[config.mk]
export PLATFORM = ihp-sg13g2
export DESIGN_NAME = id_ex_stage
export DESIGN_NICKNAME = d
export VERILOG_FILES = /design/src/rtl/pipe_pkg.sv /design/src/rtl/hazard_unit.sv /design/src/rtl/id_ex_stage.sv
export SDC_FILE = /design/constraint.sdc
export NUM_CORES = 1
export LEC_CHECK = 0
export BUFFER_PORTS_ARGS = -buffer_cell sg13g2_buf_2
export CORE_ASPECT_RATIO = 1.1
export CORE_MARGIN = 20
export CORE_UTILIZATION = 52
export DETAILED_ROUTE_END_ITERATION = 6
export PLACE_DENSITY = 0.88
export SLEW_MARGIN = 20
export SYNTH_ARGS = -nofsm -noshare
export SYNTH_HDL_FRONTEND = slang
export SYNTH_SLANG_ARGS = --single-unit
[constraint.sdc]
create_clock -name clk -period 5.2 [get_ports clk]
set_clock_uncertainty 0.05 [all_clocks]
set_input_delay 0.26 -clock clk [delete_from_list [all_inputs] [get_ports clk]]
set_output_delay 0.26 -clock clk [all_outputs]
set_load 0.01 [all_outputs]
[src/rtl/pipe_pkg.sv]
// Shared pipeline definitions: control-bundle bit map, NOP encoding and the ID/EX data record.
package pipe_pkg;

    localparam int CTRL_W         = 12;
    localparam int CTRL_MEMREAD   = 0;
    localparam int CTRL_REGWRITE  = 1;
    localparam int CTRL_MEMWRITE  = 2;
    localparam int CTRL_BRANCH    = 3;
    localparam int CTRL_ALUOP_LSB = 4;
    localparam int CTRL_ALUOP_W   = 4;

    localparam logic [CTRL_W-1:0] CTRL_NOP = '0;
    localparam logic [4:0]        REG_ZERO = 5'd0;

    // Operand/index fields carried from decode into execute.
    typedef struct packed {
        logic [31:0] pc;
        logic [31:0] a;
        logic [31:0] b;
        logic [31:0] imm;
        logic [4:0]  rs;
        logic [4:0]  rt;
        logic [4:0]  rd;
    } ex_data_t;

    function automatic logic [CTRL_ALUOP_W-1:0] ctrl_aluop(input logic [CTRL_W-1:0] ctrl);
        return ctrl[CTRL_ALUOP_LSB +: CTRL_ALUOP_W];
    endfunction

endpackage

[src/rtl/hazard_unit.sv]
// Combinational load-use detector: a load in EX whose destination is a live source of the decode instruction.
module hazard_unit
    import pipe_pkg::*;
(
    input  logic       ex_valid_i,
    input  logic       ex_memread_i,
    input  logic [4:0] ex_rd_i,
    input  logic       id_valid_i,
    input  logic [4:0] id_rs_i,
    input  logic [4:0] id_rt_i,
    input  logic       id_uses_rs_i,
    input  logic       id_uses_rt_i,
    output logic       load_use_o
);

    logic rs_match;
    logic rt_match;

    assign rs_match = id_uses_rs_i & (id_rs_i == ex_rd_i);
    assign rt_match = id_uses_rt_i & (id_rt_i == ex_rd_i);

    // $0 is hardwired, so a load targeting it never produces a dependency.
    assign load_use_o = ex_valid_i & ex_memread_i & id_valid_i &
                        (ex_rd_i != REG_ZERO) & (rs_match | rt_match);

endmodule

[src/rtl/id_ex_stage.sv]
// ID/EX pipeline register with load-use bubble insertion, EX hold and flush.
// Optional ID_EX_PERF_EN adds a saturating load-use stall counter on stall_cnt.
module id_ex_stage
    import pipe_pkg::*;
#(
    parameter int CTRL_W = pipe_pkg::CTRL_W
`ifdef ID_EX_PERF_EN
    ,
    parameter int CNT_W  = 32
`endif
) (
    input  logic              clk,
    input  logic              reset,
    input  logic              id_valid,
    input  logic [31:0]       id_pc,
    input  logic [4:0]        id_rs,
    input  logic [4:0]        id_rt,
    input  logic [4:0]        id_rd,
    input  logic              id_uses_rs,
    input  logic              id_uses_rt,
    input  logic [31:0]       id_rdata1,
    input  logic [31:0]       id_rdata2,
    input  logic [31:0]       id_imm,
    input  logic [CTRL_W-1:0] id_ctrl,
    input  logic              ex_hold,
    input  logic              ex_flush,
    output logic              id_stall,
    output logic              ex_valid,
    output logic [31:0]       ex_pc,
    output logic [31:0]       ex_a,
    output logic [31:0]       ex_b,
    output logic [31:0]       ex_imm,
    output logic [4:0]        ex_rs,
    output logic [4:0]        ex_rt,
    output logic [4:0]        ex_rd,
`ifdef ID_EX_PERF_EN
    output logic [CNT_W-1:0]  stall_cnt,
`endif
    output logic [CTRL_W-1:0] ex_ctrl
);

    logic              ex_valid_q, ex_valid_d;
    ex_data_t          ex_data_q,  ex_data_d;
    logic [CTRL_W-1:0] ex_ctrl_q,  ex_ctrl_d;
    logic              load_use;

    hazard_unit u_hazard (
        .ex_valid_i   (ex_valid_q),
        .ex_memread_i (ex_ctrl_q[CTRL_MEMREAD]),
        .ex_rd_i      (ex_data_q.rd),
        .id_valid_i   (id_valid),
        .id_rs_i      (id_rs),
        .id_rt_i      (id_rt),
        .id_uses_rs_i (id_uses_rs),
        .id_uses_rt_i (id_uses_rt),
        .load_use_o   (load_use)
    );

    // A flushed decode instruction is discarded anyway, so it need not hold IF/ID.
    assign id_stall = ex_hold | (load_use & ~ex_flush);

    always_comb begin
        ex_valid_d = ex_valid_q;
        ex_data_d  = ex_data_q;
        ex_ctrl_d  = ex_ctrl_q;
        if (ex_hold) begin
            ex_valid_d = ex_valid_q;
        end else if (ex_flush | load_use) begin
            // Bubble: only the valid bit and control are cleared; data stays as-is.
            ex_valid_d = 1'b0;
            ex_ctrl_d  = '0;
        end else begin
            ex_valid_d   = id_valid;
            ex_data_d.pc = id_pc;
            ex_data_d.a  = id_rdata1;
            ex_data_d.b  = id_rdata2;
            ex_data_d.imm = id_imm;
            ex_data_d.rs = id_rs;
            ex_data_d.rt = id_rt;
            ex_data_d.rd = id_rd;
            ex_ctrl_d    = id_valid ? id_ctrl : '0;
        end
    end

    always_ff @(posedge clk or posedge reset) begin
        if (reset) begin
            ex_valid_q <= 1'b0;
            ex_data_q  <= '0;
            ex_ctrl_q  <= '0;
        end else begin
            ex_valid_q <= ex_valid_d;
            ex_data_q  <= ex_data_d;
            ex_ctrl_q  <= ex_ctrl_d;
        end
    end

    assign ex_valid = ex_valid_q;
    assign ex_pc    = ex_data_q.pc;
    assign ex_a     = ex_data_q.a;
    assign ex_b     = ex_data_q.b;
    assign ex_imm   = ex_data_q.imm;
    assign ex_rs    = ex_data_q.rs;
    assign ex_rt    = ex_data_q.rt;
    assign ex_rd    = ex_data_q.rd;
    assign ex_ctrl  = ex_ctrl_q;

`ifdef ID_EX_PERF_EN
    logic [CNT_W-1:0] stall_cnt_q, stall_cnt_d;

    // Counts only edges that actually insert a load-use bubble.
    always_comb begin
        stall_cnt_d = stall_cnt_q;
        if (load_use & ~ex_flush & ~ex_hold & ~(&stall_cnt_q)) begin
            stall_cnt_d = stall_cnt_q + CNT_W'(1);
        end
    end

    always_ff @(posedge clk or posedge reset) begin
        if (reset) begin
            stall_cnt_q <= '0;
        end else begin
            stall_cnt_q <= stall_cnt_d;
        end
    end

    assign stall_cnt = stall_cnt_q;
`endif

endmodule

==> metrics.txt, run 1 <==
Longest Clk Path Bufs 3; CTS Buf Count 49; top post-synthesis cells by area dfrbpq_1, mux2_1, buf_16; Tmin final 2.468 ns; routed vias 4,518; largest net degree at the start of global routing 17; Final Max Slew Viols 0; hold path startpoint id_ctrl[1]; vias in the first global route 5,099; synthesized area 11,520 um^2; post-CTS setup buffers 0; final WL 28,160 um; insertion delay of the later-clocked pin in the worst-skew pair 0.36 ns; Hold Crit Depth 3; post-synthesis sequential area ratio 66.34%; Netlist cell types 20; R2R depth 10; DP HPWL 22,970 um; Setup-failing EPs final 0; GRT Total Usage 10.31%; Cells after Synth 382; row count 40; most frequent CP cell buf_1; Root Buffer buf_8; reg2reg start ex_rd[4]; die area 35,670 um^2; post-synth net total 544; status complete, but fails checks; hold buffer count at cts 0; setup ws final 2.732 ns; initial DRC count 141; CP Class reg -> reg; Buffers on Ports 318; Die Y 196.1 um; global-route wire length before repair 40,720 um; top routing layer in use Metal4; antenna cells 0; # Taps 0; Final Cycle Share 47.46%; Placer Congestion 0.6481; max-fanout violation count 1; Metal2 WL 15,140 um; failing checks fanout limit; arrival time worst endpoint 2.65 ns; sequential cell area 7642 um^2; Max-Slew Margin vs Limit 88.00%; Metal4 wire len 302 um; crit path from ex_rd[4]; RSZ-0062 raised after global routing false; DRC Markers 0; Fin. Hold Viols 0; Layout Area Growth over Synthesis 35.64%; CTS resizes 0; Pleak 526.3 nW; post-synthesis register bit count 156; worst hold path type in -> reg; critical path fanouts, max 8; Fillers 797; Worst path max stage delay 0.29 ns; P per Cell Area 227.7 nW/um^2; core area 21,410 um^2; DR pass1 iterations 5; maximum clock rate 405.2 MHz; Initial Util 53.81%; mean post-synth cell area 30.16 um^2; H-tree levels 5; share of the synthesized area in the top cell type 66.34%; yosys warns 1; wire length on Metal3 12,720 um; Routed WL per cell 35.87 um; CTS tree built; worst path cell trace xor2_1 -> nor4_2 -> a22oi_1 -> o21ai_1 -> buf_1 -> buf_1 -> buf_1 -> buf_1 -> buf_1 -> mux2_1; Clock Sinks 156; crit start category flip-flop; IO Count 319; slowest CP cell o21ai_1; GRT overflow 0; pre-CTS WS 2.699 ns; Layout Nets 945; Post-DRT Antenna Nets 0; die width 181.9 um; setup tns final 0 ns; Worst Tran Pin Value 0.3008 ns; Max IR drop VDD 2124 uV; vias per cell 5.755; Max Cap Viol 0; Multi-input gate area 3177 um^2; Reg clk slew, reported paths 0.03 ns; initial antenna violation count 0; Req. time, crit path 5.39 ns; CP Capture Type flip-flop; cell taking the most area after synthesis dfrbpq_1; share of cells above drive strength 1 47.01%
path summary, 6_finish.rpt:
path                               to  slack (ns)
setup / recovery           ex_imm[31]        2.73
hold / removal             ex_ctrl[1]        0.03
setup reg to reg           ex_imm[31]        2.73
hold reg to reg            ex_ctrl[5]        0.24
max in group asynchronous    ex_pc[1]        3.65
min in group asynchronous     ex_b[8]        0.10
report_power, final:
group | internal [mW] | switching, mW
clock | 0.913 | 0.392
sequential | 1.80 | 0.0667
combinational | 0.213 | 0.167
total | 2.93 | 0.627
metal layers:
metal   vias to the layer above  track usage [%]
Metal5                        -                0
Metal4                        0           0.1001
Metal3                       48            16.44
Metal2                     2197            25.74
Metal1                     2273                -
final cells by class:
class	count	area share (%)
clock inverter	4	0.1393
sequential	156	48.91
inverter	2	0.06967
clock buffer	49	9.626
multi-input combinational	203	20.33
timing repair buffer	371	20.92
critical path: cells and delay by family (launching register included):
family | cells | cell delay [ns]
multiplexers | 1 | 0.22
AND/OR/NAND/NOR | 1 | 0.16
AO/OA/AOI/OAI | 2 | 0.43
flip-flops | 1 | 0.22
XOR/XNOR | 1 | 0.14
buffers and inverters | 5 | 1.12
state kept, by name (all words and copies together) (netlist names):
| name | count |
|---|---|
| ex_valid | 1 |
| ex_b | 32 |
| ex_rd | 5 |
| ex_imm | 32 |
| ex_rt | 5 |
| ex_rs | 5 |
| ex_a | 32 |
| ex_pc | 32 |
| ex_ctrl | 12 |
cells in the mapped netlist:
cell type  instances
dfrbpq_1         156
o21ai_1           14
nor4_1             1
xnor2_1            2
nor2_1             1
xor2_1             8
nor4_2             2
and2_1             2
mux2_1           143
buf_4              2
or2_1              1
buf_16            12
buf_1              3
nand2_1           25
nand2b_1           1
nor3_1             1
a22oi_1            1
nand4_1            1
buf_8              4
inv_1              2
logic make-up after synthesis:
| logic type | synth area share (%) |
|---|---|
| AO/OA/AOI/OAI | 1.197 |
| XOR/XNOR | 1.260 |
| buffers and inverters | 6.080 |
| flip-flops | 66.34 |
| multiplexers | 22.52 |
| AND/OR/NAND/NOR | 2.599 |
stage by stage:
step | util (%) | area (um^2) | cells | power (mW) | hold WS, ns
6_report | 72.98 | 15630 | 785 | 3.557 | 0.02781
3_3_place_gp | 65.86 | 14100 | 732 | 2.246 | 0.2298
3_5_place_dp | 65.86 | 14100 | 732 | 2.261 | 0.2308
2_1_floorplan | - | 11520 | 382 | 2.067 | 0.2192
4_1_cts | 72.98 | 15630 | 785 | 3.568 | 0.01170
5_1_grt | 72.98 | 15630 | 785 | 3.657 | 0.007940
cells in the final DEF, fill, tap and decap left out:
master    count
nor4_2        2
or2_1         1
buf_1        53
inv_1         6
nor3_1        1
and2_1        2
xnor2_1       2
buf_16       16
mux2_1      143
buf_8        33
o21ai_1      14
xor2_1        8
nand4_1       1
nor4_1        1
buf_2       318
a22oi_1       1
nand2_1      25
nand2b_1      1
nor2_1        1
dfrbpq_1    156
Note: power is estimated with default switching activity, not from simulation.
==> inputs of run 2 (changes only) <==
CORE_UTILIZATION = 48   (was 52)
PLACE_DENSITY = 0.82   (was 0.88)
clock period = 2.5 ns   (was 5.2 ns; I/O delays follow)
==> metrics.txt, run 2 (synthesized netlist as in run 1, its figures left out) <==
placement-stage cell area 14,140 um^2 (+0.31%); sequential cell area 7642 um^2 (unchanged); die width 187.7 um (+3.2%); final WL 35,560 um (+26%); Layout Nets 1,113 (+18%); DRC Markers 0 (unchanged); initial DRC count 359 (+150%); vias per cell 5.752 (about the same); global-route wire length before repair 49,960 um (+23%); Initial Util 49.24% (-4.6 points); Root Buffer buf_8; r2r setup slk 0.49 ns (-2.24 ns); RSZ-0062 raised after global routing false; most common cell after layout, fill and taps aside buf_2; Die Y 202.5 um (+3.3%); CP Class reg -> reg; Worst Tran Pin Value 0.2710 ns (-0.02975 ns); Design Power 7.654 mW (+120%); core area 23,390 um^2 (+9.3%); Fillers 729 (-8.5%); P per Cell Area 416.4 nW/um^2 (+83%); largest net degree at the start of global routing 17 (unchanged); hold_ws 0.1263 ns (+0.09849 ns); max-fanout violation count 1 (unchanged); Max IR drop VDD 5619 uV (+160%); setup tns final 0 ns (unchanged); most frequent cells in the layout buf_2, dlygate4sd3_1, dfrbpq_1; H-tree levels 5 (unchanged); vias in the first global route 5,820 (+14%); Req. time, crit path 2.69 ns (-2.70 ns); setup ws final 0.4873 ns (-2.245 ns); Setup-failing EPs final 0 (unchanged); share of cells above drive strength 1 39.24% (-7.8 points); DR pass1 iterations 4 (-1); die area 38,010 um^2 (+6.5%); Routed WL per cell 37.32 um (+4.0%); maximum clock rate 496.8 MHz (+23%); insertion delay of the later-clocked pin in the worst-skew pair 0.36 ns (about the same); Max-Slew Margin vs Limit 89.19% (+1.2 points); arrival time worst endpoint 2.20 ns (-0.45 ns); Fin. Hold Viols 0 (unchanged); Clock Sinks 156 (unchanged); initial antenna violation count 0 (unchanged); failing checks fanout limit; crit start category flip-flop; antenna cells 0 (unchanged); pre-CTS WS 0.7346 ns (-1.965 ns); Final Cell Area 18,380 um^2 (+18%); IO Count 319 (unchanged); Placer Congestion 0.6511 (+0.46%); # Taps 0 (unchanged); CTS resizes 0 (unchanged); Post-DRT Antenna Nets 0 (unchanged); routed vias 5,482 (+21%); worst hold path type in -> reg; CTS tree built; GRT Total Usage 11.89% (+1.6 points); critical path fanouts, max 8 (unchanged); status complete, but fails checks; Reg clk slew, reported paths 0.03 ns (about the same); Buffers on Ports 318 (unchanged); Pleak 545.2 nW (+3.6%); DP HPWL 22,760 um (-0.94%); CP Capture Type flip-flop; CTS Buf Count 49 (unchanged); Max Cap Viol 0 (unchanged); Layout Area Growth over Synthesis 59.55%; GRT overflow 0 (unchanged); row count 42 (+5.0%); Final Cycle Share 80.51% (+33 points); Longest Clk Path Bufs 3 (unchanged); Multi-input gate area 3177 um^2 (unchanged); Tmin final 2.013 ns (-0.4553 ns); Final Max Slew Viols 0 (unchanged)
run 2: worst max-delay path, stage by stage (launching register included):
cell           delay (ns)
dfrbpq_1             0.24
xor2_1               0.13
nor4_2               0.15
a22oi_1              0.13
o21ai_1              0.24
buf_1                0.16
buf_1                0.23
o21ai_1              0.12
dlygate4sd3_1        0.43
run 2: repair_timing:
action                                 4_1_cts  5_1_grt
hold buffers                               158        8
endpoints found under the hold margin      157        7
setup buffers                                0        0
run 2: per-stage QoR:
| stage | instances | util, % |
|---|---|---|
| finish | 953 | 78.56 |
| global route | 953 | 78.56 |
| CTS | 945 | 78.01 |
| detailed placement | 734 | 60.45 |
| global placement | 734 | 60.45 |
| floorplan | 382 | - |
run 2: path summary, 6_finish.rpt:
| kind | start | endpoint | cells after the start |
|---|---|---|---|
| worst max-delay path | ex_rd[0] | ex_ctrl[10] | 8 |
| worst min-delay path | ex_hold | ex_ctrl[11] | 4 |
| worst max register to register | ex_rd[0] | ex_ctrl[10] | 8 |
| worst min register to register | ex_ctrl[11] | ex_ctrl[11] | 2 |
| max in group asynchronous | reset | ex_a[9] | 6 |
| min in group asynchronous | reset | ex_imm[11] | 3 |
run 2: final cells by class:
class	instances	share of cell area, %
multi-input cells	203	17.29
inverters	2	0.06910
repair buffers	539	32.76
flip-flops and latches	156	41.58
clock buffers	49	8.184
clock inverters	4	0.1185
run 2: per-layer routing:
layer	share of wire, %	wire length (um)	vias up	global-route usage [%]
Metal5	0	0	-	0
Metal4	5.1	1827	0	0.3865
Metal3	41	14450	197	17.38
Metal2	54	19290	2663	31.51
Metal1	-	-	2622	-
run 2: power breakdown:
group          switching, mW  internal, mW
registers              0.151          3.75
logic                  0.407         0.585
clock network          0.859          1.90
total                   1.42          6.24
